**config.mk**
```make
export PLATFORM = asap7
export DESIGN_NAME = addsub_sched
export DESIGN_NICKNAME = d
export VERILOG_FILES = /design/src/rtl/addsub_sched.sv
export SDC_FILE = /design/constraint.sdc
export NUM_CORES = 1
export LEC_CHECK = 0
export BUFFER_PORTS_ARGS = -buffer_cell BUFx2_ASAP7_75t_R
export CORE_MARGIN = 2.5
export CORE_UTILIZATION = 54
export CORNER = BC
export CTS_CLUSTER_SIZE = 28
export DETAILED_ROUTE_END_ITERATION = 8
export PLACE_DENSITY = 0.82
export SLEW_MARGIN = 0
export SYNTH_ARGS = -nofsm -noshare
export SYNTH_HDL_FRONTEND = slang
export SYNTH_SLANG_ARGS = --single-unit
```
**constraint.sdc**
```tcl
# times in ps, capacitances in fF
create_clock -name clk -period 373 [get_ports clk]
set_input_delay 18.65 -clock clk [delete_from_list [all_inputs] [get_ports clk]]
set_output_delay 18.65 -clock clk [all_outputs]
set_load 1 [all_outputs]
```
**src/rtl/addsub_sched.sv**
```systemverilog
// Two-requester add/sub scheduler that runs each W-bit operation serially through
// one shared 4-bit slice (one nibble per RUN cycle, LSB first) and returns it on a handshake.
module addsub_sched #(
   parameter int NIB = 4
) (
   input  logic             clk,
   input  logic             rst,
   input  logic             req0_valid,
   output logic             req0_ready,
   input  logic [4*NIB-1:0] req0_a,
   input  logic [4*NIB-1:0] req0_b,
   input  logic             req0_m,
   input  logic             req1_valid,
   output logic             req1_ready,
   input  logic [4*NIB-1:0] req1_a,
   input  logic [4*NIB-1:0] req1_b,
   input  logic             req1_m,
   output logic             rsp_valid,
   input  logic             rsp_ready,
   output logic             rsp_id,
   output logic [4*NIB-1:0] rsp_sum,
   output logic             rsp_cot,
   output logic             rsp_v,
   output logic             busy
);

   localparam int KW = (NIB > 1) ? $clog2(NIB) : 1;
   localparam logic [KW-1:0] K_LAST = KW'(NIB - 1);

   typedef enum logic [1:0] {IDLE, RUN, DONE} state_t;

   state_t              state, state_nxt;
   logic [KW-1:0]       k;
   logic                last_id;
   logic                id_q, m_q, carry, cot_q, v_q;
   logic [NIB-1:0][3:0] a_q, b_q, sum_q;

   logic                grant1, acc0, acc1, accept;
   logic [3:0]          a_nib, b_nib, lo_sum, nib_sum;
   logic [1:0]          hi_sum;
   logic                c3, c4;

   // last_id names the requester granted most recently; on contention the other one wins.
   assign grant1 = req1_valid & (~req0_valid | ~last_id);
   assign acc0   = req0_valid & req0_ready;
   assign acc1   = req1_valid & req1_ready;
   assign accept = acc0 | acc1;

   // Shared slice, split at bit 3 so the carry into the MSB is visible for overflow.
   always_comb begin
      a_nib   = a_q[k];
      b_nib   = b_q[k] ^ {4{m_q}};
      lo_sum  = {1'b0, a_nib[2:0]} + {1'b0, b_nib[2:0]} + {3'b000, carry};
      c3      = lo_sum[3];
      hi_sum  = {1'b0, a_nib[3]} + {1'b0, b_nib[3]} + {1'b0, c3};
      c4      = hi_sum[1];
      nib_sum = {hi_sum[0], lo_sum[2:0]};
   end

   always_ff @(posedge clk) begin
      // NOTE: sequential state uses <= so every register samples pre-edge values.
      if (rst) state <= IDLE;
      else     state <= state_nxt;
   end

   always_comb begin
      state_nxt = state;
      case (state)
         IDLE:    if (accept) state_nxt = RUN;
         RUN:     if (k == K_LAST) state_nxt = DONE;
         DONE:    if (rsp_ready) state_nxt = IDLE;
         default: state_nxt = IDLE;
      endcase
   end

   always_comb begin
      // NOTE: every output gets a default first, so no path leaves one unassigned (no latch).
      req0_ready = 1'b0;
      req1_ready = 1'b0;
      rsp_valid  = 1'b0;
      busy       = (state != IDLE);
      case (state)
         IDLE: if (!rst) begin
            req0_ready = req0_valid & ~grant1;
            req1_ready = grant1;
         end
         DONE:    rsp_valid = 1'b1;
         default: ;
      endcase
   end

   // NOTE: operand holding registers carry no reset; they are always loaded before use.
   always_ff @(posedge clk) begin
      if (state == IDLE && accept) begin
         a_q <= acc1 ? req1_a : req0_a;
         b_q <= acc1 ? req1_b : req0_b;
      end
   end

   always_ff @(posedge clk) begin
      if (rst) begin
         k       <= '0;
         last_id <= 1'b1;
         id_q    <= 1'b0;
         m_q     <= 1'b0;
         carry   <= 1'b0;
         sum_q   <= '0;
         cot_q   <= 1'b0;
         v_q     <= 1'b0;
      end else begin
         case (state)
            IDLE: if (accept) begin
               id_q    <= acc1;
               last_id <= acc1;
               m_q     <= acc1 ? req1_m : req0_m;
               carry   <= acc1 ? req1_m : req0_m;
               k       <= '0;
            end
            RUN: begin
               sum_q[k] <= nib_sum;
               carry    <= c4;
               k        <= k + KW'(1);
               if (k == K_LAST) begin
                  cot_q <= c4;
                  v_q   <= c3 ^ c4;
               end
            end
            default: ;
         endcase
      end
   end

   assign rsp_id  = id_q;
   assign rsp_sum = sum_q;
   assign rsp_cot = cot_q;
   assign rsp_v   = v_q;

endmodule

```
==> impl_metrics.ini <==
[worst_setup_path]
worstSetupStartpointType = flip-flop
timing.critical_path.required_ps = 411
critical_path.reg2reg.startpoint = k[1]
setup.reg_to_reg.worst_slack_ps = 29
critical_path_arrival_ps = 381
critical_path_peak_fanout = 12
crit_path_max_incr_delay_ps = 69
worstPathCellList = BUFx3 -> OR2x2 -> OAI21x1 -> AO21x1 -> FAx1 -> INVx1 -> OA21x2 -> OR2x2 -> AO221x1 -> FAx1 -> INVx1 -> OA211x2
type_of_destination_of_the_critical_path = flip-flop
timing.setup.critical_path_class = reg -> reg
r2r_end = rsp_sum[3]
cp_slowest_cell = DFFHQNx1_ASAP7_75t_R
worst_r2r_path_depth = 12

[cts]
cts_htree_levels = 3
post_cts.resized_instances = 0
post_cts_setup_inserts = 0
root_buffer = BUFx2_ASAP7_75t_R
insertion_delay_ps = 46
cts_made_buffers = 9
clock-sinks = 58
worst_setup_hold_path_clk_slew_ps = 24
cts_tree = built
cts_max_path_buffers = 2

[synthesis]
synth_ff_type = DFFHQNx1_ASAP7_75t_R
seq_area_frac_synth_pct = 35.8
synth.top_cells.by_area = DFFHQNx1_ASAP7_75t_R 36%, OA211x2_ASAP7_75t_R 13%, NAND2x1_ASAP7_75t_R 10%
asyncSetResetFlopFracSynth_pct = 0
syn-cell-area_um2 = 47.2
synth_warnings = 1
synth_seq_cells = 58
synth_commonest_cells = 63 x INVx1_ASAP7_75t_R, 58 x DFFHQNx1_ASAP7_75t_R, 56 x NAND2x1_ASAP7_75t_R
post_synth_num_cell_types = 28
syn-mean-instance-area_um2 = 0.122
syn-instance-count = 388
post-synth-top-count-cell = INVx1_ASAP7_75t_R
netlist.area_leader.share_pct = 35.8
synth_top_area_cell = DFFHQNx1_ASAP7_75t_R
synth_fp_nets = 462

[cells_and_area]
layout-area-overhead-vs-synth_pct = 25.3
ratio_of_cells_with_drive_above_1_in_the_final_layout_pct = 49.9
number_of_antenna_diodes = 0
fillerInstances = 445
final_net_count = 590
finish.instance_area_um2 = 59.2

[die]
die-area_um2 = 206
core_area_um2 = 82.8
initial_core_util_pct = 57.1
die_y_um = 14.4
placementRows = 33
boundaryPins = 94
die_w_um = 14.4

[global_routing]
grt_start_max_net_pins = 35
grt_first_pass_wirelength_um = 1670
grt_pass1_vias = 3482
grt_overflow = 0
grt_use_total_pct = 6.12

[power]
power_per_cell_area_mw_per_mm2 = 12100
static-leakage-power_nw = 36.3
peakVddDrop_mv = 3.54

[routing]
dr.first_iter.drc_count = 92
drt-pass1-iter-count = 3
viasPerCell = 6.42
route.detailed.wl_per_inst_um = 1.82
drc = 0
detailroute.via_count = 3770
finalWirelength_um = 1070
route.antenna.remaining_nets = 0

[timing]
finalHoldViolCount = 0
setup_tns_ps = 0
period_needed_ps = 344
maxClockFrequency_ghz = 2.91
rsz_0062_raised_after_global_routing = no
max_slew.worst_pin.slew_ps = 111
layout_worst_path_cycle_share_pct = 92.1
worst_slew_margin_rel_pct = 65.4
fin_worst_skew_ps = 3.89
report.final.slew_viol_count = 0
report.final.setup_viol = 0

[outcome]
run_status = complete, no violations

[worst_hold_path]
hold-path-cell-count = 4
min-delay-start = req0_a[7]
hold_path_class = in -> reg
min_delay_worst_endpoint = a_q[7]

[placement]
placed_cell_area_um2 = 54.4
gp_congestion = 0.554
port_buffers = 93
dpl.hpwl_um = 834

[job]
maxCapViolations = 0
[critical path: cells and delay by family (launching register included)]
family	cells	cell delay, ps
AO/OA/AOI/OAI	5	94
adder cells (fa/ha/maj)	2	79
buffers and inverters	3	58
flip-flops	1	69
AND/OR/NAND/NOR	2	33
[registers in the layout, indices dropped and copies added (netlist names)]
signal   flops
last_id      1
k            2
rsp_cot      1
rsp_sum     16
a_q         16
carry        1
rsp_v        1
state        2
rsp_id       1
b_q         16
m_q          1
[cells in the final DEF (no fill, tap or decap), types with 8 or more instances in the layout]
| cell | n |
|---|---|
| OA21x2_ASAP7_75t_R | 16 |
| AOI21x1_ASAP7_75t_R | 23 |
| NAND2x1_ASAP7_75t_R | 56 |
| BUFx3_ASAP7_75t_R | 8 |
| AND2x2_ASAP7_75t_R | 14 |
| INVx1_ASAP7_75t_R | 63 |
| OA211x2_ASAP7_75t_R | 52 |
| AND3x1_ASAP7_75t_R | 12 |
| BUFx2_ASAP7_75t_R | 147 |
| OR3x1_ASAP7_75t_R | 17 |
| DFFHQNx1_ASAP7_75t_R | 58 |
[per-layer routing]
metal	part of all wire, %	global-route usage [%]	routed length [um]	up-vias
M7	0	0	0	-
M6	0	0	0	0
M5	7.5	2.92	80	2
M4	13	4.49	136	61
M3	44	10.8	474	221
M2	35	12.0	379	1952
M1	-	-	-	1534
[layout make-up]
class                      instances  area, um^2  share of cell area (%)
clock buffer                      11        1.12                    1.90
multi-input combinational        237        25.2                    42.5
sequential                        58        16.9                    28.6
clock inverter                     5       0.423                   0.714
tap                               66        1.92                    3.25
timing repair buffer             147        10.9                    18.4
inverter                          63        2.76                    4.66
[cells by family (layout without fill, tap and decap cells)]
group | count (synthesis) | count (layout) | share of synthesized area [%]
buf+inv | 93 | 226 | 10.9
compound gates | 113 | 113 | 28.2
fa+ha+maj | 3 | 3 | 1.30
xor+xnor | 6 | 6 | 2.07
simple gates | 115 | 115 | 21.6
flops | 58 | 58 | 35.8
[where the power goes]
part           total (mW)  switching, mW  internal [mW]
registers           0.304         0.0245          0.280
clock network       0.172         0.0948         0.0767
logic               0.238          0.112          0.125
total               0.713          0.232          0.481
[how the worst max path moves through the flow]
stage                     start           to  slack, ps  cells after the start
after floorplan            k[1]  rsp_sum[15]         17                     15
after global placement     k[1]  rsp_sum[15]         34                     12
after detailed placement   k[1]   rsp_sum[7]         28                     12
after CTS                  k[1]   rsp_sum[3]         30                     12
after global routing       k[1]   rsp_sum[3]         16                     12
final                      k[1]   rsp_sum[3]         29                     12
[what timing repair did]
action,4_1_cts,5_1_grt
hold buffers,38,7
hold endpoints to repair,26,7
endpoints found under the setup margin,0,0
[stage by stage]
step                utilization, %  setup WS [ps]  hold WS (ps)  total power, mW  cells
floorplan                        -           17.4          26.4            0.506    388
global placement              65.7           33.6          35.0            0.537    526
detailed placement            65.7           27.8          35.4            0.539    526
CTS                           70.9           29.7        0.0413            0.712    580
global route                  71.5           15.8         0.102            0.735    587
finish                        71.5           29.4          1.38            0.713    587
Power figures use the tool's default switching activity.
